### src/rtl/stream_align_if.sv
`default_nettype none
// ============================================================================
// Module   : stream_align_if
// Brief    : Tag/data stream bundle and status outputs for stream_align.
// Revision : 1.0 - initial release
// ============================================================================
interface stream_align_if #(
    parameter int TAG_W  = 24,
    parameter int DATA_W = 12,
    parameter int ADDR_W = 4
);
    logic              resync;
    logic              tag_valid;
    logic [TAG_W-1:0]  tag_in;
    logic              data_valid;
    logic [DATA_W-1:0] data_in;
    logic              out_valid;
    logic [TAG_W-1:0]  out_tag;
    logic [DATA_W-1:0] out_data;
    logic [ADDR_W:0]   level;
    logic              overflow;
    logic              underflow;
    logic              locked;
    logic [7:0]        lat_meas;

    // Source side: drives the two streams, observes the aligned result.
    modport master (
        output resync, tag_valid, tag_in, data_valid, data_in,
        input  out_valid, out_tag, out_data, level, overflow, underflow,
               locked, lat_meas
    );

    modport slave (
        input  resync, tag_valid, tag_in, data_valid, data_in,
        output out_valid, out_tag, out_data, level, overflow, underflow,
               locked, lat_meas
    );
endinterface
`default_nettype wire

### src/rtl/stream_align.sv
`default_nettype none
// ============================================================================
// Module   : stream_align
// Brief    : Re-joins a tag stream with a fixed-latency data stream through a
//            tag FIFO and measures the tag-to-data latency.
// Revision : 1.0 - initial release
// ============================================================================
module stream_align #(
    parameter int TAG_W  = 24,
    parameter int DATA_W = 12,
    parameter int DEPTH  = 16,
    parameter int ADDR_W = 4
) (
    input  wire logic      clk,
    input  wire logic      rst,
    stream_align_if.slave  sa
);

    localparam logic [1:0] S_IDLE    = 2'd0;
    localparam logic [1:0] S_MEASURE = 2'd1;
    localparam logic [1:0] S_LOCKED  = 2'd2;

    localparam logic [ADDR_W:0] C_FULL    = (ADDR_W+1)'(DEPTH);
    localparam logic [7:0]      C_LAT_MAX = 8'hFF;

    logic [TAG_W-1:0]  r_mem [DEPTH];
    logic [ADDR_W-1:0] r_wr_ptr;
    logic [ADDR_W-1:0] r_rd_ptr;
    logic [ADDR_W:0]   r_count;
    logic [1:0]        r_state;
    logic [7:0]        r_lat_cnt;

    logic              r_out_valid;
    logic [TAG_W-1:0]  r_out_tag;
    logic [DATA_W-1:0] r_out_data;
    logic              r_overflow;
    logic              r_underflow;
    logic              r_locked;
    logic [7:0]        r_lat_meas;

    logic w_empty;
    logic w_full;
    logic w_pop;
    logic w_push;
    logic w_drop;
    logic w_starve;
    logic w_flush;

    // Pop is decided on the start-of-cycle count, so a full FIFO can still
    // accept a tag in the same cycle it hands one out.
    assign w_flush  = rst || sa.resync;
    assign w_empty  = (r_count == '0);
    assign w_full   = (r_count == C_FULL);
    assign w_pop    = sa.data_valid && !w_empty;
    assign w_push   = sa.tag_valid && (!w_full || w_pop);
    assign w_drop   = sa.tag_valid && w_full && !w_pop;
    assign w_starve = sa.data_valid && w_empty;

    always_ff @(posedge clk) begin
        if (!w_flush && w_push) begin
            r_mem[r_wr_ptr] <= sa.tag_in;
        end
    end

    always_ff @(posedge clk) begin
        if (w_flush) begin
            r_wr_ptr    <= '0;
            r_rd_ptr    <= '0;
            r_count     <= '0;
            r_out_valid <= 1'b0;
            r_out_tag   <= '0;
            r_out_data  <= '0;
            r_overflow  <= 1'b0;
            r_underflow <= 1'b0;
        end else begin
            r_out_valid <= w_pop;
            if (w_push) begin
                r_wr_ptr <= r_wr_ptr + 1'b1;
            end
            if (w_pop) begin
                r_rd_ptr   <= r_rd_ptr + 1'b1;
                r_out_tag  <= r_mem[r_rd_ptr];
                r_out_data <= sa.data_in;
            end
            if (w_push && !w_pop) begin
                r_count <= r_count + 1'b1;
            end else if (w_pop && !w_push) begin
                r_count <= r_count - 1'b1;
            end
            if (w_drop) begin
                r_overflow <= 1'b1;
            end
            if (w_starve) begin
                r_underflow <= 1'b1;
            end
        end
    end

    // Latency counter starts at 1 on the first tag so that the value held on
    // the first pop equals the number of cycles between tag and data.
    always_ff @(posedge clk) begin
        if (w_flush) begin
            r_state    <= S_IDLE;
            r_lat_cnt  <= '0;
            r_lat_meas <= '0;
            r_locked   <= 1'b0;
        end else begin
            case (r_state)
                S_IDLE: begin
                    if (w_push) begin
                        r_state   <= S_MEASURE;
                        r_lat_cnt <= 8'd1;
                    end
                end
                S_MEASURE: begin
                    if (w_pop) begin
                        r_state    <= S_LOCKED;
                        r_lat_meas <= r_lat_cnt;
                        r_locked   <= 1'b1;
                    end else if (r_lat_cnt != C_LAT_MAX) begin
                        r_lat_cnt <= r_lat_cnt + 1'b1;
                    end
                end
                S_LOCKED: begin
                    r_state <= S_LOCKED;
                end
                default: begin
                    r_state <= S_IDLE;
                end
            endcase
        end
    end

    assign sa.out_valid = r_out_valid;
    assign sa.out_tag   = r_out_tag;
    assign sa.out_data  = r_out_data;
    assign sa.level     = r_count;
    assign sa.overflow  = r_overflow;
    assign sa.underflow = r_underflow;
    assign sa.locked    = r_locked;
    assign sa.lat_meas  = r_lat_meas;

endmodule
`default_nettype wire
### src/flat_wrapper.sv
// flat-port wrapper written by rule: the top's interface ports become plain ports
module stream_align_flat 
#(
    parameter int TAG_W  = 24,
    parameter int DATA_W = 12,
    parameter int DEPTH  = 16,
    parameter int ADDR_W = 4
)
  (clk, rst, sa_resync, sa_tag_valid, sa_tag_in, sa_data_valid, sa_data_in, sa_out_valid, sa_out_tag, sa_out_data, sa_level, sa_overflow, sa_underflow, sa_locked, sa_lat_meas);
  stream_align_if #(.TAG_W(TAG_W), .DATA_W(DATA_W), .ADDR_W(ADDR_W)) sa_i ();
  input  wire logic clk;
  input  wire logic rst;
  input wire logic [$bits(sa_i.resync)-1:0] sa_resync;
  input wire logic [$bits(sa_i.tag_valid)-1:0] sa_tag_valid;
  input wire logic [$bits(sa_i.tag_in)-1:0] sa_tag_in;
  input wire logic [$bits(sa_i.data_valid)-1:0] sa_data_valid;
  input wire logic [$bits(sa_i.data_in)-1:0] sa_data_in;
  output wire logic [$bits(sa_i.out_valid)-1:0] sa_out_valid;
  output wire logic [$bits(sa_i.out_tag)-1:0] sa_out_tag;
  output wire logic [$bits(sa_i.out_data)-1:0] sa_out_data;
  output wire logic [$bits(sa_i.level)-1:0] sa_level;
  output wire logic [$bits(sa_i.overflow)-1:0] sa_overflow;
  output wire logic [$bits(sa_i.underflow)-1:0] sa_underflow;
  output wire logic [$bits(sa_i.locked)-1:0] sa_locked;
  output wire logic [$bits(sa_i.lat_meas)-1:0] sa_lat_meas;
  assign sa_i.resync = sa_resync;
  assign sa_i.tag_valid = sa_tag_valid;
  assign sa_i.tag_in = sa_tag_in;
  assign sa_i.data_valid = sa_data_valid;
  assign sa_i.data_in = sa_data_in;
  assign sa_out_valid = sa_i.out_valid;
  assign sa_out_tag = sa_i.out_tag;
  assign sa_out_data = sa_i.out_data;
  assign sa_level = sa_i.level;
  assign sa_overflow = sa_i.overflow;
  assign sa_underflow = sa_i.underflow;
  assign sa_locked = sa_i.locked;
  assign sa_lat_meas = sa_i.lat_meas;
  stream_align #(.TAG_W(TAG_W), .DATA_W(DATA_W), .DEPTH(DEPTH), .ADDR_W(ADDR_W)) u_core (.clk(clk), .rst(rst), .sa(sa_i));
endmodule
### config.mk
export PLATFORM = asap7
export DESIGN_NAME = stream_align_flat
export DESIGN_NICKNAME = d
export VERILOG_FILES = /design/src/rtl/stream_align_if.sv /design/src/rtl/stream_align.sv /design/src/flat_wrapper.sv
export SDC_FILE = /design/constraint.sdc
export NUM_CORES = 1
export LEC_CHECK = 0
export BUFFER_PORTS_ARGS = -buffer_cell BUFx4_ASAP7_75t_R
export CORE_MARGIN = 1.5
export CORE_UTILIZATION = 45
export CORNER = TC
export CTS_BUF_LIST = BUFx2_ASAP7_75t_R BUFx4_ASAP7_75t_R BUFx8_ASAP7_75t_R
export DETAILED_ROUTE_END_ITERATION = 7
export PLACE_DENSITY_LB_ADDON = 0.12
export SLEW_MARGIN = 20
export SYNTH_ARGS = -nofsm -noshare
export SYNTH_HDL_FRONTEND = slang
export SYNTH_SLANG_ARGS = --single-unit
export TNS_END_PERCENT = 5
### constraint.sdc
# times in ps, capacitances in fF
create_clock -name clk -period 930 [get_ports clk]
set_input_delay 46.5 -clock clk [delete_from_list [all_inputs] [get_ports clk]]
set_output_delay 46.5 -clock clk [all_outputs]
set_load 1 [all_outputs]
### asap7_excerpts/config.mk
# From asap7/config.mk (excerpt)
# A value set with ?= is a default, which the design's own settings replace.
export DONT_USE_CELLS          = *x1p*_ASAP7* *xp*_ASAP7*
export DONT_USE_CELLS          += SDF* ICG*
export PLACE_DENSITY ?= 0.60
export MIN_ROUTING_LAYER       ?= M2
export MIN_CLK_ROUTING_LAYER   ?= M4
export MAX_ROUTING_LAYER       ?= M7
### asap7_excerpts/tech.lef
# From asap7/lef/asap7_tech_1x_201209.lef (excerpt)
LAYER M2
  TYPE ROUTING ;
  DIRECTION HORIZONTAL ;
  WIDTH 0.018 ;
  PITCH 0.045 0.036 ;
END M2
LAYER M3
  TYPE ROUTING ;
  DIRECTION VERTICAL ;
  PITCH 0.036 ;
  WIDTH 0.018 ;
END M3
LAYER M4
  TYPE ROUTING ;
  DIRECTION HORIZONTAL ;
  PITCH 0.048 ;
  WIDTH 0.024 ;
END M4
LAYER M5
  TYPE ROUTING ;
  DIRECTION VERTICAL ;
  PITCH 0.048 ;
  WIDTH 0.024 ;
END M5
LAYER M6
  TYPE ROUTING ;
  DIRECTION HORIZONTAL ;
  PITCH 0.064 ;
  WIDTH 0.032 ;
END M6
LAYER M7
  TYPE ROUTING ;
  DIRECTION VERTICAL ;
  PITCH 0.064 ;
  WIDTH 0.032 ;
  TYPE ROUTING ;
  DIRECTION VERTICAL ;
END M7
# From asap7/lef/asap7sc7p5t_28_R_1x_220121a.lef (excerpt)
SITE asap7sc7p5t
  CLASS CORE ;
  SIZE 0.054 BY 0.270 ;
END asap7sc7p5t
### asap7_excerpts/setRC.tcl
# From asap7/setRC.tcl (excerpt)
# kohm/um and fF/um, for estimates until the routed wires are extracted.
set_layer_rc -layer M2 -resistance 4.62311E-02 -capacitance 1.84542E-01
set_layer_rc -layer M3 -resistance 3.63251E-02 -capacitance 1.53955E-01
set_layer_rc -layer M4 -resistance 2.03083E-02 -capacitance 1.89434E-01
set_layer_rc -layer M5 -resistance 1.93005E-02 -capacitance 1.71593E-01
set_layer_rc -layer M6 -resistance 1.18619E-02 -capacitance 1.76146E-01
set_layer_rc -layer M7 -resistance 1.25311E-02 -capacitance 1.47030E-01
set_wire_rc -signal -resistance 3.23151E-02 -capacitance 1.73323E-01
set_wire_rc -clock -resistance 5.13971E-02 -capacitance 1.44549E-01
### asap7_excerpts/cells.lib
/* An excerpt, not the whole library; the values are those that the flow read. It holds, for a
   selection of cell families, the type with the most instances after synthesis of the first run.
   Some cells of the worst setup path after layout of the first run are included. Some of that
   path's arcs have their delay table, in full. Further tables are examples, with their first few
   index points only. Units and nominal conditions, the same in each file, are given once.
   Everything else is left out. */
/* asap7/lib/NLDM/asap7sc7p5t_AO_RVT_TT_nldm_211120.lib.gz */
library (asap7sc7p5t_AO_RVT_TT_nldm_211120) {
  delay_model : table_lookup;
  capacitive_load_unit (1,ff);
  leakage_power_unit : "1pW";
  time_unit : "1ps";
  voltage_unit : "1V";
  nom_temperature : 25;
  nom_voltage : 0.7;
  operating_conditions (PVT_0P7V_25C) {
    process : 1;
    temperature : 25;
    voltage : 0.7;
  }
  power_lut_template (power_template_7x7_x1) {
    variable_1 : input_transition_time;
    variable_2 : total_output_net_capacitance;
  }
  cell (AO21x1_ASAP7_75t_R) {
    area : 0.08748;
    leakage_power () {
      value : 121.333;
    }
    pin (Y) {
      direction : output;
      function : "(A1 * A2) + (B)";
      max_capacitance : 46.08;
      internal_power () {
        related_pin : "B";
        when : "(!A1 * !A2)";
        rise_power (power_template_7x7_x1) {
          index_1 ("5, 10");
          index_2 ("0.72, 1.44, 2.88");
          values ( \
            "0.101072, 0.105126, 0.108445", \
            "0.096912, 0.100737, 0.104178" \
          );
        }
      }
    }
    pin (A1) {
      direction : input;
      capacitance : 0.556025;
    }
    pin (A2) {
      direction : input;
      capacitance : 0.57002;
    }
    pin (B) {
      direction : input;
      capacitance : 0.570737;
    }
  }
}
/* asap7/lib/NLDM/asap7sc7p5t_INVBUF_RVT_TT_nldm_220122.lib.gz */
library (asap7sc7p5t_INVBUF_RVT_TT_nldm_211120) {
  cell (BUFx2_ASAP7_75t_R) {
    area : 0.0729;
    leakage_power () {
      value : 136.426;
    }
    pin (Y) {
      direction : output;
      function : "A";
      max_capacitance : 92.16;
    }
    pin (A) {
      direction : input;
      capacitance : 0.534279;
    }
  }
}
/* asap7/lib/NLDM/asap7sc7p5t_SEQ_RVT_TT_nldm_220123.lib */
library (asap7sc7p5t_SEQ_RVT_TT_nldm_220123) {
  power_lut_template (passive_power_template_7x1) {
    variable_1 : input_transition_time;
  }
  cell (DFFHQNx1_ASAP7_75t_R) {
    area : 0.2916;
    leakage_power () {
      value : 229.737;
    }
    pin (QN) {
      direction : output;
      function : "IQN";
      max_capacitance : 46.08;
    }
    pin (CLK) {
      direction : input;
      capacitance : 0.474736;
      internal_power () {
        when : "(!D * !QN)";
        fall_power (passive_power_template_7x1) {
          index_1 ("5, 10, 20");
          values ( \
            "0.573837, 0.570405, 0.564506" \
          );
        }
      }
    }
    pin (D) {
      direction : input;
      capacitance : 0.558822;
    }
    ff (IQN,IQNN) {
      clocked_on : "CLK";
      next_state : "!D";
    }
  }
}
/* asap7/lib/NLDM/asap7sc7p5t_SIMPLE_RVT_TT_nldm_211120.lib.gz */
library (asap7sc7p5t_SIMPLE_RVT_TT_nldm_211120) {
  lu_table_template (delay_template_7x7_x1) {
    variable_1 : input_net_transition;
    variable_2 : total_output_net_capacitance;
  }
  cell (AND2x2_ASAP7_75t_R) {
    area : 0.08748;
    leakage_power () {
      value : 149.786;
    }
    pin (Y) {
      direction : output;
      function : "(A * B)";
      max_capacitance : 92.16;
    }
    pin (A) {
      direction : input;
      capacitance : 0.483326;
    }
    pin (B) {
      direction : input;
      capacitance : 0.526322;
    }
  }
  cell (NAND2x1_ASAP7_75t_R) {
    area : 0.08748;
    pin (Y) {
      direction : output;
      function : "(!A) + (!B)";
      max_capacitance : 46.08;
      timing () {
        related_pin : "A";
        timing_sense : negative_unate;
        timing_type : combinational;
        cell_rise (delay_template_7x7_x1) {
          index_1 ("5, 10, 20, 40, 80, 160, 320");
          index_2 ("0.72, 1.44, 2.88, 5.76, 11.52, 23.04, 46.08");
          values ( \
            "10.3771, 13.3413, 19.1228, 30.5845, 53.379, 98.8811, 189.833", \
            "12.0925, 15.154, 20.9162, 32.3863, 55.2153, 100.62, 191.583", \
            "15.7507, 18.7545, 24.5881, 36.0576, 58.8838, 104.254, 195.214", \
            "21.3315, 25.3203, 32.1452, 43.7216, 66.2966, 111.945, 202.613", \
            "29.1912, 34.8475, 43.9521, 58.3469, 81.6269, 126.7, 217.199", \
            "40.4332, 48.1528, 60.5689, 80.4883, 110.823, 157.212, 247.532", \
            "57.4361, 67.6185, 84.5849, 111.54, 153.242, 214.379, 309.309" \
          );
        }
      }
    }
    pin (A) {
      direction : input;
      capacitance : 0.990183;
    }
    pin (B) {
      direction : input;
      capacitance : 0.990331;
    }
  }
  cell (NOR2x1_ASAP7_75t_R) {
    area : 0.08748;
    leakage_power () {
      value : 82.0628;
    }
    pin (Y) {
      direction : output;
      function : "(!A * !B)";
      max_capacitance : 46.08;
    }
    pin (A) {
      direction : input;
      capacitance : 1.00136;
    }
    pin (B) {
      direction : input;
      capacitance : 1.01718;
    }
  }
  cell (OR2x2_ASAP7_75t_R) {
    area : 0.08748;
    pin (Y) {
      direction : output;
      function : "(A) + (B)";
      max_capacitance : 92.16;
      timing () {
        related_pin : "B";
        timing_sense : positive_unate;
        timing_type : combinational;
        cell_fall (delay_template_7x7_x1) {
          index_1 ("5, 10, 20, 40, 80, 160, 320");
          index_2 ("1.44, 2.88, 5.76, 11.52, 23.04, 46.08, 92.16");
          values ( \
            "22.7402, 26.1801, 31.8515, 41.8772, 60.9155, 98.477, 173.418", \
            "24.0987, 27.5225, 33.2169, 43.2571, 62.3079, 99.8879, 174.817", \
            "27.3217, 30.7461, 36.4453, 46.491, 65.5452, 103.114, 178.033", \
            "33.2661, 36.7419, 42.4701, 52.54, 71.5134, 109.112, 184.046", \
            "41.655, 45.286, 51.1951, 61.4608, 80.6826, 118.15, 193.069", \
            "53.1033, 57.0376, 63.2255, 73.6393, 92.5639, 130.781, 205.428", \
            "68.0405, 72.4828, 79.3239, 90.0236, 109.318, 146.76, 221.716" \
          );
        }
      }
    }
    pin (A) {
      direction : input;
      capacitance : 0.506717;
    }
    pin (B) {
      direction : input;
      capacitance : 0.520764;
    }
  }
}
# == Use of the excerpt's cells after synthesis of the first run ==
# synth_cell_usage
cell,n,area_um2
DFFHQNx1,455,132.678
AO21x1,393,34.380
NOR2x1,298,26.069
AND2x2,208,18.196
BUFx2,131,9.550
NAND2x1,106,9.273
OR2x2,6,0.525
other types (31),644,73.483
all cells,2241,304.153

# == Cell delays on the worst setup path of the routed design of the first run ==
# With extracted wires. A load is pins plus wire; the timer also models wire resistance, so a delay can differ from the table's value at that load.
# layout_path_start
path_type,register -> register
launch_clock_arrival_ps,88.2
# layout_path_arcs
cell,arc,edges,input_wire_delay_ps,in_slew_ps,fanout,load_fF,arc_delay_ps
DFFHQNx1,CLK->QN,rise->fall,0.0,14.0,6,4.67,69.6
AND5x1,E->Y,fall->fall,0.4,48.8,15,10.72,69.7
OR2x2,B->Y,fall->fall,1.9,81.8,30,41.66,105.7
NAND2x1,A->Y,fall->rise,3.4,161.7,2,2.44,56.9
INVx1,A->Y,rise->fall,0.1,60.8,1,1.60,21.7
FAx1,CI->CON,fall->rise,0.1,24.7,3,3.50,46.8
FAx1,B->CON,rise->fall,0.1,81.6,2,1.61,42.1
INVx1,A->Y,fall->rise,0.2,46.5,1,0.69,16.3
AND3x1,A->Y,rise->rise,0.1,18.0,2,2.03,31.8
OA21x2,A1->Y,rise->rise,0.2,27.2,1,0.56,25.6
OA21x2,A1->Y,rise->rise,0.0,9.3,1,0.67,20.4
# layout_path_end
t_arrival_ps,601.4
t_required_ps,1007.9
setup_slack_ps,406.5

==> impl_metrics.env, run 1 <==
export IMPL_track_usage_pct=9.678
export IMPL_ys_flop_type="DFFHQNx1"
export IMPL_wl_m2_microns=2876
export IMPL_peakVddDrop_mv=1.467
export IMPL_dr_wl_m3_microns=3228
export IMPL_grt_overflow_total=0
export IMPL_cp_data_required_time_ps=1008
export IMPL_worstPathArrival_ps=601
export IMPL_wirelength_microns=6863
export IMPL_fin_setup_tns_ps=0
export IMPL_postRouteAntennaNets=0
export IMPL_ys_async_sr_fraction_pct=0
export IMPL_skew_ps=6.129
export IMPL_final_cell_mix="DFFHQNx1 (453), AO21x1 (393), NOR2x1 (298)"
export IMPL_synth_seq_cells=455
export IMPL_core_rowCount=95
export IMPL_portBuffers=93
export IMPL_ys_top_cells_by_area="DFFHQNx1 (44%), AO21x1 (11%), NOR2x1 (8.6%)"
export IMPL_setup_violations=0
export IMPL_path_clk_slew_ps=15
export IMPL_min_path_type="input pin to flip-flop"
export IMPL_cts_setup_buffers=0
export IMPL_drtIter0Drc=464
export IMPL_cts_tree="done"
export IMPL_synth_fp_nets=2284
export IMPL_setup_slack_ps=406.5
export IMPL_wl_per_cell_microns=2.718
export IMPL_drt_pre_antenna_iters=4
export IMPL_rsz0062_at_grt="no"
export IMPL_synth_cell_type_count=38
export IMPL_syn2layout_area_growth_pct=5.436
export IMPL_timing_final_max_slew_violations=0
export IMPL_grt_pass1_wl_microns=10230
export IMPL_ioPinCount=94
export IMPL_clock_latency_ps=89
export IMPL_grt_start_max_net_pins=151
export IMPL_grt_pass1_vias=17813
export IMPL_htree_num_levels=2
export IMPL_dp_slack_ps=401.1
export IMPL_cp_start_kind="flip-flop"
export IMPL_syn_inst=2241
export IMPL_fin_crit_sh_pct=56.30
export IMPL_yosysTopAreaCellShare_pct=43.62
export IMPL_hold_viol_final=0
export IMPL_p_leak_nw=316.9
export IMPL_yosysTopAreaCell="DFFHQNx1"
export IMPL_crit_type="flip-flop to flip-flop"
export IMPL_worst_slew_pin_slew_ps=233.3
export IMPL_ys_warn_count=1
export IMPL_die_h_microns=29.00
export IMPL_start_util_pct=45.65
export IMPL_hold_buffers=23
export IMPL_core_sq_um=666.2
export IMPL_nFillCells=3291
export IMPL_cts_resized=0
export IMPL_place_congestion=0.5413
export IMPL_die_width_microns=29.00
export IMPL_cts_root_buffer="BUFx8"
export IMPL_clock_sinks=455
export IMPL_fmaxAchievable_mhz=1910
export IMPL_ys_seq_area_share_pct=43.62
export IMPL_cap_violations=0
export IMPL_synth_area_sq_um=304.2
export IMPL_fin_nets=2288
export IMPL_clock_path_buffers=3
export IMPL_dr_total_vias=19843
export IMPL_final_common_cell="DFFHQNx1"
export IMPL_die_area_sq_um=840.9
export IMPL_relSlewSlack_pct=27.10
export IMPL_cp_max_fo=30
export IMPL_layout_drive_gt1_share_pct=32.97
export IMPL_outcome="finished clean"
export IMPL_m4_length_microns=575
export IMPL_insertedDiodeCount=0
export IMPL_cp_end_kind="flip-flop"
export IMPL_drc=0
export IMPL_period_minus_slack_ps=523.5
export IMPL_powerDensity_nw_per_um2=3979
export IMPL_synth_avg_cell_area_sq_um=0.1357
export IMPL_vias_per_cell=7.859
export IMPL_cts_made_buffers=55
export IMPL_dp_hpwl_microns=3552
==> Yosys cell counts, types with 6 or more instances <==
library cell,instances
DFFHQNx1,455
AO21x1,393
NOR2x1,298
AND2x2,208
BUFx2,131
OA21x2,130
NAND2x1,106
AO21x2,99
INVx1,73
AO22x1,48
AOI22x1,48
AND3x1,38
BUFx3,30
NOR3x1,27
OA31x2,24
OA211x2,23
OR3x1,20
BUFx6f,17
BUFx12f,12
BUFx4f,8
OR5x1,8
AND4x1,6
OR2x2,6
XNOR2x2,6
==> critical path, cell delays in order (launching register included) <==
cell	delay, ps
DFFHQNx1	70
AND5x1	70
OR2x2	106
NAND2x1	57
INVx1	22
FAx1	47
FAx1	42
INVx1	16
AND3x1	32
OA21x2	26
OA21x2	20
==> final cells by class <==
type / count / area (sq um) / share of cell area (%)
Inverter: 73 / 3.237 / 1.009
Multi-Input combinational cell: 1514 / 149.4 / 46.60
Timing Repair Buffer: 146 / 14.59 / 4.551
Clock inverter: 3 / 0.2187 / 0.06820
Clock buffer: 96 / 13.53 / 4.219
Tap cell: 238 / 6.940 / 2.164
Sequential cell: 455 / 132.7 / 41.39
==> sequential cells by signal (all words and copies together) (netlist names), 4 cells and up <==
register,flops
u_core.r_rd_ptr,4
u_core.sa.out_data,12
u_core.sa.out_tag,24
u_core.r_lat_cnt,8
u_core.r_mem,384
u_core.sa.level,5
u_core.r_wr_ptr,4
u_core.sa.lat_meas,8
==> through the flow <==
| stage | hold slack (ps) | std cells | cell area [sq um] | util (%) | power [mW] |
|---|---|---|---|---|---|
| 4_1_cts | 0.1600 | 2522 | 319.7 | 47.99 | 1.280 |
| 3_3_place_gp | 53.72 | 2400 | 304.3 | 45.68 | 0.8166 |
| 6_report | 6.694 | 2525 | 320.7 | 48.13 | 1.276 |
| 2_1_floorplan | 52.00 | 2241 | 304.2 | - | 0.7952 |
| 3_5_place_dp | 54.88 | 2400 | 304.3 | 45.68 | 0.8175 |
| 5_1_grt | 0.7254 | 2525 | 320.7 | 48.13 | 1.310 |
==> layer usage <==
metal / vias to the layer above / track usage, %
M1: 7575 / -
M2: 11070 / 23.53
M3: 1033 / 19.59
M4: 163 / 1.956
M5: 2 / 1.967
M6: 0 / 0
M7: - / 0
==> final timing paths <==
path | start | to | slack, ps | depth (start not counted)
setup / recovery | u_core.sa.level[3] | u_core.sa.level[3] | 406 | 10
hold / removal | sa_tag_valid | u_core.sa.overflow | 7 | 3
setup reg to reg | u_core.sa.level[3] | u_core.sa.level[3] | 406 | 10
hold reg to reg | u_core.sa.locked | u_core.sa.locked | 54 | 1
==> cell families (layout without fill, tap and decap cells) <==
kind of cell	Yosys count	in the layout	share of synthesized area, %
buffers and inverters	272	318	7.243
XOR/XNOR	7	7	0.3691
flip-flops	455	455	43.62
AND/OR/NAND/NOR	727	727	22.05
adder cells (fa/ha/maj)	2	2	0.1342
AO/OA/AOI/OAI	778	778	26.58
==> power by group <==
group | total, mW | switching, mW | internal (mW) | leakage, nW
clock network | 0.472 | 0.206 | 0.266 | 17.7
logic | 0.160 | 0.0734 | 0.0861 | 201
registers | 0.644 | 0.0193 | 0.625 | 98.3
No activity file was read; power rests on OpenSTA's default activity.
==> inputs of run 2 (changes only) <==
- ABC_AREA: not set -> 1
- clock period: 930 -> 530 ps (I/O delays scaled with it)
==> impl_metrics.env, run 2 <==
export IMPL_outcome="finished, violations left"
export IMPL_violations="slew limit"
export IMPL_period_minus_slack_ps=432.4
export IMPL_clock_latency_ps=90
export IMPL_peakVddDrop_mv=2.246
export IMPL_postRouteAntennaNets=0
export IMPL_relSlewSlack_pct=-14.88
export IMPL_layout_drive_gt1_share_pct=19.55
export IMPL_path_clk_slew_ps=15
export IMPL_nFillCells=3974
export IMPL_slowest_delay_ps=106
export IMPL_worst_slew_pin_slew_ps=367.6
export IMPL_crit_type="flip-flop to flip-flop"
export IMPL_ys_top_cells_by_area="DFFHQNx1 (38%), OAI21x1 (27%), AO21x1 (7.4%)"
export IMPL_cp_max_fo=25
export IMPL_track_usage_pct=10.74
export IMPL_syn_inst=2795
export IMPL_synth_cell_type_count=29
export IMPL_portBuffers=93
export IMPL_dp_hpwl_microns=4809
export IMPL_fmaxAchievable_mhz=2313
export IMPL_powerDensity_nw_per_um2=6235
export IMPL_drc=0
export IMPL_core_rowCount=102
export IMPL_top_register="u_core.r_mem"
export IMPL_synth_area_sq_um=347.7
export IMPL_cp_start_kind="flip-flop"
export IMPL_yosysTopAreaCellShare_pct=38.16
export IMPL_dr_total_vias=24147
export IMPL_clock_path_buffers=3
export IMPL_clock_sinks=455
export IMPL_cts_tree="done"
export IMPL_fin_total_pwr_mw=2.271
export IMPL_yosysMostFrequentCell="OAI21x1"
export IMPL_cpMaxStageDelayCell="OR2x2"
export IMPL_crit_chain="NAND2x2 -> NOR2x2 -> AOI21x1 -> AND2x4 -> NAND2x2 -> OR2x2 -> OAI21x1"
export IMPL_cp_data_required_time_ps=599
export IMPL_final_util_pct=47.66
export IMPL_ys_seq_area_share_pct=38.16
export IMPL_insertedDiodeCount=0
export IMPL_cp_end_kind="flip-flop"
export IMPL_skew_ps=6.698
export IMPL_cap_violations=0
export IMPL_cts_root_buffer="BUFx8"
export IMPL_fin_nets=2819
export IMPL_fin_setup_tns_ps=0
export IMPL_die_h_microns=30.80
export IMPL_p_leak_nw=363.3
export IMPL_start_util_pct=45.49
export IMPL_syn2layout_area_growth_pct=4.763
export IMPL_worstPathArrival_ps=502
export IMPL_synthTopCellsByCount="OAI21x1 (807), INVx1 (488), DFFHQNx1 (455)"
export IMPL_vias_per_cell=7.855
export IMPL_cts_resized=0
export IMPL_m4_length_microns=530
export IMPL_dr_wl_m3_microns=4331
export IMPL_wl_per_cell_microns=2.806
export IMPL_hold_viol_final=0
export IMPL_yosysTopAreaCell="DFFHQNx1"
export IMPL_grt_pass1_vias=21946
export IMPL_die_width_microns=30.80
export IMPL_ys_warn_count=1
export IMPL_htree_num_levels=2
export IMPL_worst_path_most_repeated_cell="NAND2x2"
export IMPL_setup_violations=0
export IMPL_timing_final_max_slew_violations=56
export IMPL_die_area_sq_um=948.5
export IMPL_place_congestion=0.5422
export IMPL_cts_made_buffers=56
export IMPL_min_path_type="input pin to flip-flop"
export IMPL_core_sq_um=764.4
export IMPL_fin_crit_sh_pct=81.58
export IMPL_grt_start_max_net_pins=124
export IMPL_wl_m2_microns=3576
export IMPL_largest_reg_flops=384
export IMPL_drtIter0Drc=284
export IMPL_grt_overflow_total=0
export IMPL_synth_fp_nets=2838
export IMPL_final_cell_mix="OAI21x1 (807), INVx1 (482), DFFHQNx1 (451)"
export IMPL_synth_avg_cell_area_sq_um=0.1244
export IMPL_wirelength_microns=8625
export IMPL_final_common_cell="OAI21x1"
export IMPL_ys_flop_type="DFFHQNx1"
export IMPL_ys_async_sr_fraction_pct=0
export IMPL_ioPinCount=94
export IMPL_grt_pass1_wl_microns=12850
export IMPL_rsz0062_at_grt="no"
export IMPL_drt_pre_antenna_iters=4
export IMPL_synth_seq_cells=455
## run 2: cell count changes after synthesis, moves of 38 or more
cell | before | now
AND2x2 | 208 | 72
AO21x1 | 393 | 293
AO21x2 | 99 | 0
AO22x1 | 48 | 0
AOI21x1 | 2 | 113
AOI22x1 | 48 | 0
INVx1 | 73 | 488
NAND2x1 | 106 | 41
NOR2x1 | 298 | 52
OA21x2 | 130 | 168
OAI21x1 | 4 | 807
## run 2: through the flow
| step | hold WS, ps | cells | setup WS [ps] | instance area (sq um) |
|---|---|---|---|---|
| after CTS | 5.078 | 3074 | 101.8 | 364.3 |
| after floorplan | 29.07 | 2795 | 140.2 | 347.7 |
| after global routing | 9.253 | 3074 | 82.30 | 364.3 |
| final | 13.35 | 3074 | 97.63 | 364.3 |
| after global placement | 52.86 | 2933 | 116.6 | 347.2 |
| after detailed placement | 54.07 | 2933 | 112.9 | 347.2 |
## run 2: worst max-delay path: cells and delay by family, from the launching register on
family             cells  cell delay, ps
and+or+nand+nor        5             239
DFF                    1              79
AOI/OAI and AO/OA      2              62
## run 2: cell families (layout without fill, tap and decap cells)
group,Yosys count,after routing,synth area share (%)
flip-flops,455,455,38.16
buffers and inverters,737,760,12.50
AO/OA/AOI/OAI,1383,1383,43.25
XOR/XNOR,4,4,0.1845
adder cells (fa/ha/maj),2,2,0.1174
AND/OR/NAND/NOR,214,214,5.790
## run 2: worst paths after layout
check	from	endpoint	slack (ps)	cells after the start
worst max-delay path	u_core.sa.level[0]	u_core.r_mem[8][3]	98	7
worst min-delay path	sa_tag_valid	u_core.sa.level[3]	13	6
worst max register to register	u_core.sa.level[0]	u_core.r_mem[8][3]	98	7
worst min register to register	u_core.r_lat_cnt[7]	u_core.r_lat_cnt[7]	54	1
## run 2: layout make-up
| type | count | area [sq um] | share of cell area, % |
|---|---|---|---|
| Sequential cell | 455 | 132.8 | 36.44 |
| Inverter | 491 | 21.68 | 5.951 |
| Clock buffer | 99 | 14.06 | 3.858 |
| Clock inverter | 1 | 0.08748 | 0.02401 |
| Multi-Input combinational cell | 1603 | 171.6 | 47.10 |
| Timing Repair Buffer | 169 | 16.65 | 4.571 |
| Tap cell | 256 | 7.465 | 2.049 |
## run 2: timing repair
item,in CTS,in global routing
setup endpoints to repair,0,0
setup buffers,0,0
endpoints found under the hold margin,20,0
hold buffers,41,0
## run 2: per-layer routing
layer,part of all wire [%],track usage [%]
M2,41,26.00
M3,50,22.67
M4,6.1,1.358
M5,2.2,1.838
M6,0,0
M7,0,0
## run 2: report_power, final
group	total [mW]	switching, mW	internal (mW)	leakage (nW)
combinational	0.315	0.184	0.131	245
clock	0.853	0.368	0.485	18.3
sequential	1.10	0.0209	1.08	100
total	2.27	0.573	1.70	363
==> inputs of run 3 (changes only) <==
- clock period: 530 -> 384 ps (I/O delays scaled with it)
==> impl_metrics.env, run 3 (synthesis gave the netlist of run 2 again) <==
export IMPL_cp_data_required_time_ps=453
export IMPL_pwr_share_comb_pct=14.1
export IMPL_cap_violations=0
export IMPL_min_path_type="input pin to flip-flop"
export IMPL_peakVddDrop_mv=2.591
export IMPL_htree_num_levels=2
export IMPL_grt_pass1_vias=22065
export IMPL_grt_pass1_wl_microns=13020
export IMPL_post_dp_cell_area_sq_um=353.3
export IMPL_worstHoldStart="sa_data_valid"
export IMPL_die_h_microns=30.80
export IMPL_path_clk_slew_ps=16
export IMPL_p_seq_share_pct=48.2
export IMPL_slowest_delay_ps=74
export IMPL_die_width_microns=30.80
export IMPL_drtIter0Drc=234
export IMPL_p_leak_nw=379.7
export IMPL_clock_sinks=455
export IMPL_wirelength_microns=8753
export IMPL_grt_overflow_total=0
export IMPL_setup_violations=0
export IMPL_r2r_start="u_core.sa.level[0]"
export IMPL_worst_path_most_repeated_cell="NAND2x2"
export IMPL_rsz0062_at_grt="no"
export IMPL_fin_nets=2877
export IMPL_relSlewSlack_pct=24.59
export IMPL_p_clk_share_pct=37.7
export IMPL_cts_tree="done"
export IMPL_timing_final_max_slew_violations=0
export IMPL_p_int_mw=2.358
export IMPL_ioPinCount=94
export IMPL_portBuffers=93
export IMPL_dr_total_vias=24379
export IMPL_worst_slew_pin_slew_ps=241.3
export IMPL_largest_reg_flops=384
export IMPL_insertedDiodeCount=0
export IMPL_powerDensity_nw_per_um2=8507
export IMPL_crit_type="flip-flop to flip-flop"
export IMPL_period_minus_slack_ps=368.1
export IMPL_design_area_sq_um=371.1
export IMPL_final_cell_mix="OAI21x1 (807), INVx1 (482), DFFHQNx1 (450)"
export IMPL_cp_end_kind="flip-flop"
export IMPL_cts_made_buffers=56
export IMPL_top_register="u_core.r_mem"
export IMPL_clock_path_buffers=3
export IMPL_core_sq_um=764.4
export IMPL_final_common_cell="OAI21x1"
export IMPL_track_usage_pct=10.88
export IMPL_fmaxAchievable_mhz=2717
export IMPL_crit_chain="NAND2x2 -> NOR2x2 -> AOI21x1 -> BUFx3 -> AND2x4 -> NAND2x2 -> OR2x2 -> BUFx6f -> OAI21x1"
export IMPL_outcome="finished clean"
export IMPL_wl_per_cell_microns=2.795
export IMPL_start_util_pct=45.49
export IMPL_cts_root_buffer="BUFx8"
export IMPL_cp_start_kind="flip-flop"
export IMPL_layout_drive_gt1_share_pct=21.24
export IMPL_syn2layout_area_growth_pct=6.721
export IMPL_cpMaxStageDelayCell="DFFHQNx2"
export IMPL_die_area_sq_um=948.5
export IMPL_grt_start_max_net_pins=134
export IMPL_fin_setup_tns_ps=0
export IMPL_dp_hpwl_microns=5315
export IMPL_p_sw_mw=0.7989
export IMPL_drt_pre_antenna_iters=4
export IMPL_place_congestion=0.5543
export IMPL_skew_ps=6.621
export IMPL_startpoint="u_core.sa.level[0]"
export IMPL_cp_max_fo=20
export IMPL_cts_resized=0
export IMPL_postRouteAntennaNets=0
export IMPL_hold_viol_final=0
export IMPL_clock_latency_ps=91
export IMPL_vias_per_cell=7.784
export IMPL_worstPathArrival_ps=437
export IMPL_drc=0
export IMPL_fin_crit_sh_pct=95.86
export IMPL_sw_frac_of_total_pct=25.30
export IMPL_core_rowCount=102
[run 3: path summary, 6_finish.rpt]
| path | end | cells after the start | slack [ps] |
|---|---|---|---|
| hold / removal | u_core.r_lat_cnt[6] | 6 | 10 |
| setup reg to reg | u_core.r_mem[8][10] | 9 | 16 |
| hold reg to reg | u_core.r_lat_cnt[7] | 1 | 53 |
| setup / recovery | u_core.r_mem[8][10] | 9 | 16 |
[run 3: power by group through the flow]
stage	Clock, mW	Sequential [mW]	Combinational, mW
5_1_grt	1.25	1.52	0.466
3_5_place_dp	0	1.57	0.435
6_report	1.19	1.52	0.445
2_1_floorplan	0	1.56	0.360
4_1_cts	1.20	1.52	0.444
3_3_place_gp	0	1.57	0.432
[run 3: per-stage QoR]
step,instances,hold WS (ps),worst slack [ps],total power [mW],utilization (%)
final,3132,10.44,15.88,3.157,48.55
after global routing,3132,3.503,2.468,3.240,48.55
after CTS,3131,2.100,13.23,3.167,48.54
after detailed placement,2984,53.17,18.47,2.003,46.22
after global placement,2984,52.95,24.79,1.999,46.22
after floorplan,2795,21.77,7.095,1.924,-
[run 3: area by class of cell]
| class | instances | area, sq um |
|---|---|---|
| fill | 3932 | 393.3 |
| multi-input combinational | 1603 | 171.7 |
| sequential | 455 | 132.8 |
| timing repair buffer | 227 | 23.21 |
| inverter | 491 | 21.68 |
| clock buffer | 97 | 14.11 |
| tap | 256 | 7.465 |
| clock inverter | 3 | 0.2041 |
[run 3: what timing repair did]
item	4_1_cts	5_1_grt
hold buffers	47	0
setup buffers	0	1
endpoints found under the hold margin	22	0
endpoints found under the setup margin	0	6
[run 3: layer usage]
layer	wire, microns	global-route usage [%]	share of wire, %	vias up
M7	0	0	0	-
M6	0	0	0	0
M5	163	1.643	1.9	0
M4	585	1.597	6.7	163
M3	4502	23.66	51	1087
M2	3501	25.47	40	13957
M1	-	-	-	9172
[run 3: worst max-delay path: cells and delay by family, from the launching register on]
kind | cells | cell delay, ps
simple gates | 5 | 140
flops | 1 | 74
buf+inv | 2 | 58
compound gates | 2 | 42
